`src/rtl/triumph_fetch_ctrl.sv`:
```
// rtl/triumph_fetch_ctrl.sv - instruction fetch sequencer with PC, imem handshake and fetch buffer
//
// Owns the fetch PC. Issues at most one outstanding instruction-memory request at a time,
// buffers returned words with their PCs in a small FIFO, and applies EX redirects and
// ID back-pressure.
//
// Parameters:
//   BOOT_ADDR   PC after reset (word aligned)
//   FIFO_DEPTH  fetch buffer entries, power of 2, 2..8
//
// Ports:
//   clk_i, rst_i                   clock, synchronous active-high reset
//   fetch_en_i                     allow new requests
//   instr_req_o/instr_addr_o       memory request and word address (registered)
//   instr_gnt_i                    request accepted this cycle
//   instr_rvalid_i/instr_rdata_i   read response
//   redirect_i/redirect_addr_i     flush pulse and restart target
//   id_ready_i                     ID consumes the head entry
//   instr_valid_id_o/_data_/_pc_   head of fetch buffer
//   misalign_err_o                 misaligned redirect pulse
//
// Build option TRIUMPH_FETCH_MISALIGN_EN: a misaligned redirect pulses misalign_err_o and
// parks the fetcher in HALT until an aligned redirect. Without it the low two redirect
// address bits are ignored and misalign_err_o stays 0.

module triumph_fetch_ctrl #(
  parameter logic [31:0] BOOT_ADDR  = 32'h0000_0000,
  parameter int          FIFO_DEPTH = 2
) (
  input  logic        clk_i,
  input  logic        rst_i,
  input  logic        fetch_en_i,
  output logic        instr_req_o,
  output logic [31:0] instr_addr_o,
  input  logic        instr_gnt_i,
  input  logic        instr_rvalid_i,
  input  logic [31:0] instr_rdata_i,
  input  logic        redirect_i,
  input  logic [31:0] redirect_addr_i,
  input  logic        id_ready_i,
  output logic        instr_valid_id_o,
  output logic [31:0] instr_data_id_o,
  output logic [31:0] instr_pc_id_o,
  output logic        misalign_err_o
);

  localparam int PW = $clog2(FIFO_DEPTH);
  localparam int CW = PW + 1;

`ifdef TRIUMPH_FETCH_MISALIGN_EN
  typedef enum logic [1:0] {S_IDLE, S_REQ, S_WAIT, S_HALT} state_e;
`else
  typedef enum logic [1:0] {S_IDLE, S_REQ, S_WAIT} state_e;
`endif

  state_e        state_q;
  logic [31:0]   pc_q;
  logic [31:0]   req_pc_q;
  logic [31:0]   addr_q;
  logic          req_q;
  logic          squash_q;
  logic          mis_q;
  logic [31:0]   data_mem_q [FIFO_DEPTH];
  logic [31:0]   pc_mem_q   [FIFO_DEPTH];
  logic [PW-1:0] rptr_q;
  logic [PW-1:0] wptr_q;
  logic [CW-1:0] cnt_q;
`ifdef TRIUMPH_FETCH_MISALIGN_EN
  logic          halt_q;
`endif

  logic [31:0]   redir_pc;
  logic [31:0]   pc_now;
  logic          redir_mis;
  logic          halt_d;
  logic          push;
  logic          pop;
  logic [CW-1:0] cnt_after;
  logic          can_fetch_idle;
  logic          can_fetch_wait;
  state_e        park_state;

  always_comb begin
    redir_pc = {redirect_addr_i[31:2], 2'b00};
    // Address the next request would use if launched this cycle.
    pc_now   = redirect_i ? redir_pc : pc_q;
`ifdef TRIUMPH_FETCH_MISALIGN_EN
    redir_mis  = redirect_i && (redirect_addr_i[1:0] != 2'b00);
    halt_d     = redirect_i ? redir_mis : halt_q;
    park_state = halt_d ? S_HALT : S_IDLE;
`else
    // Low address bits carry no meaning in this build.
    redir_mis  = redirect_i & |(redirect_addr_i[1:0] & 2'b00);
    halt_d     = 1'b0;
    park_state = S_IDLE;
`endif
    // Redirect flushes the buffer, so it suppresses both push and pop.
    push = (state_q == S_WAIT) && instr_rvalid_i && !squash_q && !redirect_i;
    pop  = (cnt_q != '0) && id_ready_i && !redirect_i;
    cnt_after = redirect_i ? '0 : (cnt_q + CW'(push) - CW'(pop));
    can_fetch_idle = fetch_en_i && !halt_d && (cnt_q < CW'(FIFO_DEPTH));
    can_fetch_wait = fetch_en_i && !halt_d && (cnt_after < CW'(FIFO_DEPTH));
  end

  always_ff @(posedge clk_i) begin
    if (rst_i) begin
      state_q  <= S_IDLE;
      pc_q     <= BOOT_ADDR;
      req_pc_q <= '0;
      addr_q   <= BOOT_ADDR;
      req_q    <= 1'b0;
      squash_q <= 1'b0;
      mis_q    <= 1'b0;
      rptr_q   <= '0;
      wptr_q   <= '0;
      cnt_q    <= '0;
      for (int i = 0; i < FIFO_DEPTH; i++) begin
        data_mem_q[i] <= '0;
        pc_mem_q[i]   <= '0;
      end
`ifdef TRIUMPH_FETCH_MISALIGN_EN
      halt_q   <= 1'b0;
`endif
    end else begin
      mis_q <= redir_mis;
`ifdef TRIUMPH_FETCH_MISALIGN_EN
      halt_q <= halt_d;
`endif

      // Fetch buffer
      if (redirect_i) begin
        rptr_q <= '0;
        wptr_q <= '0;
      end else begin
        if (push) begin
          data_mem_q[wptr_q] <= instr_rdata_i;
          pc_mem_q[wptr_q]   <= req_pc_q;
          wptr_q             <= wptr_q + PW'(1);
        end
        if (pop) begin
          rptr_q <= rptr_q + PW'(1);
        end
      end
      cnt_q <= cnt_after;

      if (redirect_i) begin
        pc_q <= redir_pc;
      end

      case (state_q)
        S_REQ: begin
          // Request and address stay put until granted, even across a redirect.
          if (instr_gnt_i) begin
            req_q    <= 1'b0;
            req_pc_q <= addr_q;
            state_q  <= S_WAIT;
            // While squashing, pc_q already holds the redirect target.
            if (!redirect_i && !squash_q) begin
              pc_q <= pc_q + 32'd4;
            end
          end
          if (redirect_i) begin
            squash_q <= 1'b1;
          end
        end
        S_WAIT: begin
          if (instr_rvalid_i) begin
            squash_q <= 1'b0;
            if (can_fetch_wait) begin
              state_q <= S_REQ;
              req_q   <= 1'b1;
              addr_q  <= pc_now;
            end else begin
              state_q <= park_state;
            end
          end else if (redirect_i) begin
            squash_q <= 1'b1;
          end
        end
        default: begin
          // IDLE (and HALT): nothing outstanding.
          if (can_fetch_idle) begin
            state_q <= S_REQ;
            req_q   <= 1'b1;
            addr_q  <= pc_now;
          end else begin
            state_q <= park_state;
          end
        end
      endcase
    end
  end

  assign instr_req_o      = req_q;
  assign instr_addr_o     = addr_q;
  assign instr_valid_id_o = (cnt_q != '0);
  assign instr_data_id_o  = data_mem_q[rptr_q];
  assign instr_pc_id_o    = pc_mem_q[rptr_q];
  assign misalign_err_o   = mis_q;

endmodule

```
`config.mk`:
```
export PLATFORM = ihp-sg13g2
export DESIGN_NAME = triumph_fetch_ctrl
export DESIGN_NICKNAME = d
export VERILOG_FILES = /design/src/rtl/triumph_fetch_ctrl.sv
export SDC_FILE = /design/constraint.sdc
export NUM_CORES = 1
export LEC_CHECK = 0
export BUFFER_PORTS_ARGS = -buffer_cell sg13g2_buf_2
export CORE_ASPECT_RATIO = 0.7
export CORE_MARGIN = 24
export CORE_UTILIZATION = 30
export DETAILED_ROUTE_END_ITERATION = 8
export GPL_TIMING_DRIVEN = 0
export PLACE_DENSITY_LB_ADDON = 0.2
export REMOVE_ABC_BUFFERS = 1
export SLEW_MARGIN = 25
export SYNTH_ARGS = -nofsm -noshare
export SYNTH_HDL_FRONTEND = slang
export SYNTH_SLANG_ARGS = --single-unit
```
`constraint.sdc`:
```
create_clock -name clk_i -period 2.4 [get_ports clk_i]
set_input_delay 0.24 -clock clk_i [delete_from_list [all_inputs] [get_ports clk_i]]
set_output_delay 0.24 -clock clk_i [all_outputs]
set_load 0.02 [all_outputs]
```
==> results of run 1 <==
-- through the flow --
stage               TNS [ns]  hold WS (ns)  std cells
finish                     0        0.1624       1729
global route        -0.01165        0.1219       1729
CTS                        0        0.1130       1726
detailed placement    -64.23        0.2852       1681
global placement     -637.78        0.2764       1532
floorplan             -93.42        0.2633       1366
-- cells in the final DEF (no fill, tap or decap), types with 41 or more instances in the layout --
master,Yosys,final
a21oi_1,75,73
a22oi_1,161,161
buf_1,93,122
buf_16,0,42
buf_2,5,192
dfrbpq_1,233,232
inv_1,171,172
mux2_1,70,70
nand2_1,89,89
nand3_1,45,45
nor3_1,43,41
o21ai_1,85,85
tiehi,1,233
-- logic make-up after synthesis --
family	count (synthesis)
mux	70
compound gates	332
simple gates	302
other cells	2
xor+xnor	24
buf+inv	278
flops	233
-- how the worst max path moves through the flow --
| stage | start | to | slack, ns | depth (start not counted) |
|---|---|---|---|---|
| 4_1_cts | state_q[0] | pc_q[29] | 0.003 | 15 |
| 6_report | redirect_i | pc_mem_q[1][3] | 0.07 | 13 |
| 3_5_place_dp | state_q[0] | pc_q[31] | -1.11 | 15 |
| 2_1_floorplan | state_q[0] | data_mem_q[1][0] | -0.68 | 5 |
| 5_1_grt | redirect_i | instr_addr_o[21] | -0.01 | 12 |
| 3_3_place_gp | state_q[0] | data_mem_q[0][17] | -3.69 | 5 |
-- synth_stat cells (all sizes together), types with 9 or more instances --
cell type | count | share of area [%]
o21ai | 85 | 3.7
nor4 | 9 | 0.62
xor2 | 12 | 0.83
a22oi | 161 | 8.4
xnor2 | 12 | 0.83
nor2 | 19 | 0.68
nand2b | 15 | 0.65
and2 | 40 | 1.7
nand4 | 9 | 0.47
buf | 107 | 4.4
nor2b | 14 | 0.61
inv | 171 | 4.4
mux2 | 70 | 6.1
nor3 | 44 | 1.9
dfrbpq | 233 | 55
nand2 | 89 | 3.1
nand3 | 45 | 2.0
a21oi | 79 | 3.5
-- power by group through the flow --
stage / combinational [mW] / clock (mW) / sequential, mW
finish: 0.516 / 3.83 / 5.43
global route: 0.575 / 4.05 / 5.44
CTS: 0.510 / 3.90 / 5.43
detailed placement: 0.502 / 0 / 5.47
global placement: 0.424 / 0 / 5.48
floorplan: 0.216 / 0 / 5.48
-- layout make-up --
class                           instances  area [µm²]
Multi-Input combinational cell        728        7677
Inverter                              171       930.8
Tie cell                              234        1698
Fill cell                            4313       41570
Timing Repair Buffer                  320        2742
Clock buffer                           42        1905
Clock inverter                          1       5.443
Sequential cell                       233       11420
-- flip-flops by register name, indices dropped and copies added, names as in the netlist, named ones only --
name	count
squash_q	1
state_q	2
req_pc_q	32
pc_mem_q	64
instr_req_o	1
cnt_q	2
instr_addr_o	32
rptr_q	1
wptr_q	1
pc_q	32
data_mem_q	64
-- critical path, delay by kind of cell --
kind / cells / cell delay (ns)
buffers and inverters: 9 / 1.53
AOI/OAI and AO/OA: 1 / 0.10
and+or+nand+nor: 3 / 0.59
-- layer usage --
layer,global-route usage (%),up-vias,wire length [µm]
Metal3,12.60,197,25910
Metal4,0.05594,2,1261
Metal5,0,-,34
Metal1,-,5168,-
Metal2,18.02,4673,30090
-- repair_timing --
item / 4_1_cts / 5_1_grt
gates resized for setup: 24 / 22
endpoints found under the setup margin: 155 / 110
setup buffers: 2 / 3
pin swaps: 1 / 3
==> flow_summary.json, run 1 <==
{
  "required_ns": 2.54,
  "min_from": "instr_rdata_i[6]",
  "syn_area_um2": 20920,
  "dpl.hpwl_um": 44760,
  "crit_slowest_cell": "buf_1",
  "dieArea_um2": 97810,
  "synth_seq_cells": 233,
  "vdd_drop_max_mv": 4.573,
  "hold_violations": 0,
  "swShare_pct": 17.33,
  "drtAntennaViolNets": 0,
  "synthMuxAreaShare_pct": 6.072,
  "drt_iter0_drc": 449,
  "rows": 57,
  "synth_compound_area_share_pct": 16.04,
  "htree_num_levels": 3,
  "design_area_um2": 26370,
  "synth_comb_area_leader": "compound AO/OA/AOI/OAI gates",
  "seq_power_share_pct": 55.5,
  "gp_congestion": 0.4956,
  "timing.critical_path.mode_cell": "buf_1",
  "clkSinkCount": 233,
  "postSynthAreaPerCell_um2": 16.86,
  "taps": 0,
  "drt_pass1_iterations": 5,
  "min_period_over_period_pct": 97.19,
  "finalPower_mw": 9.779,
  "track_usage_pct": 7.540,
  "slew_headroom_pct": 85.52,
  "critPathCaptureType": "register",
  "p_clk_share_pct": 39.2,
  "numPortBuffers": 166,
  "grt_pass1_wl_um": 82740,
  "worst_path_largest_cell_delay_ns": 0.25,
  "grt-ovfl-total": 0,
  "fmax_mhz": 428.7,
  "grt_pass1_vias": 10400,
  "pre_cts_slack_ns": -1.114,
  "syn_to_final_growth_pct": 26.05,
  "core_um2": 67950,
  "hold_path_end": "data_mem_q[0][6]",
  "grt_max_degree": 9,
  "drc": 0,
  "clockBufferDepth": 3,
  "crit_chain": "buf_2 -> buf_1 -> buf_1 -> buf_1 -> buf_1 -> or3_1 -> or2_1 -> nor3_2 -> buf_2 -> buf_1 -> buf_1 -> a22oi_1 -> inv_1",
  "die_width_um": 363.7,
  "outcome": "finished clean",
  "io_pins": 170,
  "cp_max_fo": 8,
  "worst_slew_pin_slew_ns": 0.3632,
  "finalMaxSlewViolations": 0,
  "crit_type": "primary input to register",
  "antenna_found_initial": 0,
  "drv_fanout": 0,
  "worstPathArrival_ns": 2.47,
  "setup_viol": 0,
  "combPwrFrac_pct": 5.3,
  "cts_hold_buf": 0,
  "maxCapViolCount": 0,
  "synthSimpleGateAreaFrac_pct": 12.77,
  "synth_xor_area_share_pct": 1.665,
  "wirelength_um": 57300,
  "nets": 1798,
  "whs_path_depth": 3,
  "diodes": 0,
  "num_vias": 10040,
  "rr_startpoint": "state_q[0]",
  "hp-class": "primary input to register",
  "die_h_um": 269.0,
  "clkSlewWorstSetupHoldPaths_ns": 0.02,
  "p_int_mw": 8.082,
  "start_util_pct": 30.79,
  "power.switching_mw": 1.694,
  "cts_root_buf": "buf_16",
  "cts_buffers": 39,
  "cts_tree": "built",
  "yosysUniqueCellTypes": 35,
  "yosys_warnings": 1,
  "start_kind": "primary input",
  "clock_skew_ns": 0.006573,
  "layout-drive-gt1-share_pct": 14.75,
  "final.min_clock_period_ns": 2.333,
  "fin_ws_ns": 0.06737,
  "worstRegToRegCells": 15,
  "powerDensity_nw_per_um2": 370.8,
  "utilization_pct": 38.82,
  "drt-wirelength-per-cell_um": 33.14,
  "post_drt_via_cell_ratio": 5.807,
  "synth_cells": 1241,
  "place_area_um2": 24280,
  "yosysSeqAreaShare_pct": 54.57,
  "r2r_end": "pc_q[30]",
  "clock_latency_ns": 0.26,
  "r2r_setup_slack_ns": 0.11,
  "total_leakage_power_nw": 2720,
  "synth-main-ff-cell": "dfrbpq_1"
}
(Power assumes the default switching activity.)
==> run 2, diff against run 1 <==
Clock period 2.4 ns to 2.89 ns, I/O delays scaled along.
==> run 2 against run 1 <==
  * Via count is 0.58% lower
  * Worst hold slack better by 0.050 ns
  * Final area is 0.58% lower
  * Die area stayed put
  * Clock skew hardly changed
  * Critical path depth is 2 higher
  * Sequential power is 17% lower
  * Wire length hardly changed
  * Register-to-register slack better by 0.04 ns
==> flow_summary.json, run 2 (same netlist as run 1, synthesis figures left out) <==
{
  "layout-drive-gt1-share_pct": 12.99,
  "clock_latency_ns": 0.26,
  "die_width_um": 363.7,
  "num_vias": 9982,
  "instances_no_fill": 1725,
  "antenna_found_initial": 0,
  "clockBufferDepth": 3,
  "p_clk_share_pct": 39.3,
  "cts_buffers": 39,
  "crit_chain": "buf_4 -> buf_2 -> buf_1 -> buf_2 -> nand3b_1 -> buf_2 -> buf_4 -> buf_1 -> buf_1 -> nor4_2 -> buf_2 -> buf_2 -> and2_1 -> a21oi_2 -> nor4_2",
  "worst_slew_pin_slew_ns": 0.4688,
  "min_period_over_period_pct": 94.95,
  "drt_iter0_drc": 435,
  "hold_violations": 0,
  "setup_viol": 0,
  "wirelength_um": 57270,
  "cp_max_fo": 8,
  "worstPathArrival_ns": 2.86,
  "rows": 57,
  "worst_path_largest_cell_delay_ns": 0.28,
  "clock_skew_ns": 0.006769,
  "clkSinkCount": 233,
  "final.min_clock_period_ns": 2.744,
  "drc": 0,
  "grt_pass1_wl_um": 82660,
  "nets": 1794,
  "powerDensity_nw_per_um2": 309.7,
  "total_leakage_power_nw": 2725,
  "htree_num_levels": 3,
  "crit_start": "state_q[0]",
  "hp-class": "primary input to register",
  "clkSlewWorstSetupHoldPaths_ns": 0.03,
  "cts_root_buf": "buf_16",
  "fmax_mhz": 364.4,
  "required_ns": 3.01,
  "power.switching_mw": 1.414,
  "rsz0062_at_grt": "no",
  "combPwrFrac_pct": 5.2,
  "numPortBuffers": 166,
  "syn_to_final_growth_pct": 25.32,
  "drtAntennaViolNets": 0,
  "track_usage_pct": 7.531,
  "swShare_pct": 17.41,
  "drt_pass1_iterations": 4,
  "cts_tree": "built",
  "finalMaxSlewViolations": 0,
  "grt_max_degree": 9,
  "grt-ovfl-total": 0,
  "io_pins": 170,
  "die_h_um": 269.0,
  "path_buf_inv": 10,
  "dpl.hpwl_um": 44760,
  "start_util_pct": 30.79,
  "drv_fanout": 0,
  "diodes": 0,
  "rr_startpoint": "state_q[0]",
  "vdd_drop_max_mv": 3.814,
  "maxCapViolCount": 0,
  "core_um2": 67950,
  "outcome": "finished clean",
  "min_from": "instr_rdata_i[20]",
  "timing.critical_path.mode_cell": "buf_2",
  "place_inst": 1681,
  "seq_power_share_pct": 55.5,
  "slew_headroom_pct": 81.30,
  "crit_family": "buffers and inverters",
  "taps": 0,
  "p_int_mw": 6.704,
  "crit_slowest_cell": "dfrbpq_1",
  "finalPower_mw": 8.121,
  "layout_common_cells": "dfrbpq_1 (233), tiehi (233), inv_1 (172)",
  "post_drt_via_cell_ratio": 5.787,
  "drt-wirelength-per-cell_um": 33.20,
  "gp_congestion": 0.4956,
  "crit_type": "register to register",
  "critPathCaptureType": "register",
  "start_kind": "register",
  "grt_pass1_vias": 10400,
  "dieArea_um2": 97810,
  "largestRegisters": "data_mem_q x64, pc_mem_q x64"
}
[run 2: changes by cell type in the layout (fill, tap and decap cells not counted), moves of 2 or more]
cell     delta
nor3_2      -2
nor3_1      +2
a21oi_1     +2
buf_2      -21
buf_8       -3
a21oi_2     -2
buf_1      +21
[run 2: per-layer routing]
metal / wire length (µm) / vias up / global-route usage, %
Metal5: 21 / - / 0
Metal4: 962 / 4 / 0.05594
Metal3: 25960 / 136 / 12.58
Metal2: 30330 / 4680 / 18.01
Metal1: - / 5162 / -
[run 2: per-stage QoR]
step	setup TNS, ns	hold slack, ns	util [%]	instance area, µm²	setup slack (ns)
2_1_floorplan	-24.77	0.2633	-	21690	-0.1935
3_3_place_gp	-520.77	0.2764	34.14	23200	-3.222
3_5_place_dp	-7.775	0.2852	35.73	24280	-0.6244
4_1_cts	0	0.1620	38.58	26210	0.01631
5_1_grt	0	0.1709	38.59	26220	0.009347
6_report	0	0.2119	38.59	26220	0.1459
[run 2: layout make-up]
type	instances	area (µm²)
Tie cell	234	1698
Multi-Input combinational cell	728	7650
Sequential cell	233	11410
Clock inverter	1	5.443
Clock buffer	42	1905
Fill cell	4328	41730
Inverter	171	930.8
Timing Repair Buffer	316	2618
[run 2: repair_timing]
item / CTS / global route
pin swaps: 1 / 0
setup buffers: 1 / 0
hold buffers: 0 / 0
endpoints found under the hold margin: 0 / 0
gates resized for setup: 6 / 3
setup endpoints to repair: 23 / 9
[run 2: tightest hold or removal path: cells and delay by family]
kind	cells	cell delay, ns
buffers and inverters	2	0.09
AOI/OAI and AO/OA	1	0.06
[run 2: power groups by stage]
stage	Combinational, mW	Clock [mW]	Sequential, mW
after floorplan	0.179	0	4.55
after global placement	0.352	0	4.55
after detailed placement	0.417	0	4.54
after CTS	0.420	3.24	4.51
after global routing	0.469	3.36	4.51
final	0.423	3.19	4.51
[run 2: final timing paths]
kind,to,slack [ns],cells past startpoint
setup / recovery,pc_q[31],0.15,15
hold / removal,data_mem_q[1][20],0.21,3
setup reg to reg,pc_q[31],0.15,15
hold reg to reg,pc_q[1],0.30,2
==> run 3, diff against run 2 <==
Settings changed: CORE_UTILIZATION 30 to 50, REMOVE_ABC_BUFFERS 1 to unset, SKIP_CTS_REPAIR_TIMING set to 1.
==> run 3 against run 2 <==
  * First-iteration DRC count rose by 32%
  * Sequential share of layout area fell by 0.39 points
  * Utilization rose by 27 points
  * Final area rose by 0.89%
  * Clock skew rose by 0.0033 ns
  * Flip-flop and latch count did not move
  * Register-to-register slack improved by 0.90 ns
  * Largest power group unchanged
==> flow_summary.json, run 3 (same netlist as run 1, synthesis figures left out) <==
{
  "outcome": "finished clean",
  "start_kind": "register",
  "io_pins": 170,
  "maxCapViolCount": 0,
  "utilization_pct": 65.11,
  "ff_latch_area_um2": 11410,
  "drt_pass1_iterations": 5,
  "cts_tree": "built",
  "r2r_setup_slack_ns": 1.05,
  "place_area_um2": 24740,
  "post_drt_via_cell_ratio": 5.860,
  "instances_no_fill": 1769,
  "drv_fanout": 0,
  "drtAntennaViolNets": 0,
  "whs_path_depth": 3,
  "r2r_end": "pc_q[17]",
  "numPortBuffers": 164,
  "diodes": 0,
  "rr_startpoint": "squash_q",
  "layout_common_cells": "dfrbpq_1 (233), tiehi (233), buf_1 (182)",
  "design_area_um2": 26460,
  "crit_type": "register to output port",
  "hold_violations": 0,
  "clkSinkCount": 233,
  "multi_input_comb_area_um2": 7650,
  "fill_cells": 2071,
  "clock_skew_ns": 0.01005,
  "worst_slew_pin_slew_ns": 0.4668,
  "final.min_clock_period_ns": 1.925,
  "dpl.hpwl_um": 39620,
  "powerDensity_nw_per_um2": 294.8,
  "finalMaxSlewViolations": 0,
  "syn_to_final_growth_pct": 26.44,
  "layout-drive-gt1-share_pct": 12.95,
  "core_um2": 40640,
  "worstRegToRegCells": 8,
  "die_width_um": 292.5,
  "grt_max_degree": 9,
  "drt_iter0_drc": 574,
  "die_h_um": 219.2,
  "largestRegisters": "data_mem_q x64, pc_mem_q x64",
  "cp_max_fo": 8,
  "cts_root_buf": "buf_8",
  "wirelength_um": 49490,
  "clock_latency_ns": 0.30,
  "worstPathArrival_ns": 1.64,
  "rows": 44,
  "track_usage_pct": 9.901,
  "antenna_found_initial": 0,
  "tns_ns": 0,
  "total_leakage_power_nw": 1026,
  "hp-class": "primary input to register",
  "num_vias": 10370,
  "place_inst": 1726,
  "rsz0062_at_grt": "no",
  "slew_headroom_pct": 81.38,
  "dieArea_um2": 64100,
  "drc": 0,
  "fmax_mhz": 519.5,
  "cts_buffers": 39,
  "htree_num_levels": 3,
  "start_util_pct": 51.49,
  "taps": 0,
  "clockBufferDepth": 3,
  "whs_ns": 0.1773,
  "vdd_drop_max_mv": 5.760,
  "drt-wirelength-per-cell_um": 27.98,
  "setup_viol": 0,
  "grt_pass1_wl_um": 74480,
  "critPathCaptureType": "output port",
  "grt-ovfl-total": 0,
  "nets": 1838,
  "hold_path_end": "data_mem_q[0][31]",
  "min_from": "instr_rdata_i[31]",
  "clkSlewWorstSetupHoldPaths_ns": 0.03,
  "required_ns": 2.60,
  "min_period_over_period_pct": 66.60,
  "grt_pass1_vias": 10580,
  "gp_congestion": 0.5132
}
==> run 3: cell count changes in the layout (fill, tap and decap cells not counted), sizes merged <==
cell | previous run | this run
buf | 358 | 402
==> run 3: critical path, cell delays in order (launching register included) <==
cell and delay [ns]:
dfrbpq_1 0.17, buf_1 0.11, buf_1 0.24, buf_1 0.20, buf_1 0.27, mux2_1 0.23
buf_2 0.11
==> run 3: report_power, final <==
| part | total (mW) | internal, mW | switching [mW] |
|---|---|---|---|
| Clock | 2.86 | 1.88 | 0.976 |
| Combinational | 0.435 | 0.147 | 0.288 |
| Sequential | 4.50 | 4.46 | 0.0458 |
==> run 3: worst max-delay path by stage <==
stage | to | start | slack, ns | cells after the start
floorplan | instr_addr_o[1] | redirect_i | 1.52 | 8
global placement | pc_q[17] | instr_gnt_i | 1.16 | 8
CTS | instr_pc_id_o[20] | register | 0.88 | 6
detailed placement | pc_q[17] | instr_gnt_i | 0.99 | 9
finish | instr_data_id_o[29] | register | 0.97 | 6
global route | instr_pc_id_o[20] | register | 0.80 | 6
==> run 3: cell type report <==
class | count | share of cell area, %
Buffer | 107 | 3.457
Clock buffer | 42 | 6.460
Clock inverter | 1 | 0.02057
Inverter | 171 | 3.518
Multi-Input combinational cell | 728 | 28.91
Sequential cell | 233 | 43.15
Tie cell | 234 | 6.419
Timing Repair Buffer | 253 | 8.065
==> run 3: through the flow <==
stage	worst slack, ns	total power [mW]
after floorplan	1.524	4.769
after CTS	0.8843	7.809
after global placement	1.158	4.922
after global routing	0.7953	7.983
after detailed placement	0.9850	4.958
final	0.9652	7.799
==> run 3: routing by layer <==
metal / GRT usage (%) / wire length [µm] / vias up
Metal3: 16.69 / 22520 / 359
Metal5: 0 / 77 / -
Metal4: 0.1880 / 2200 / 9
Metal1: - / - / 5241
Metal2: 23.39 / 24700 / 4758
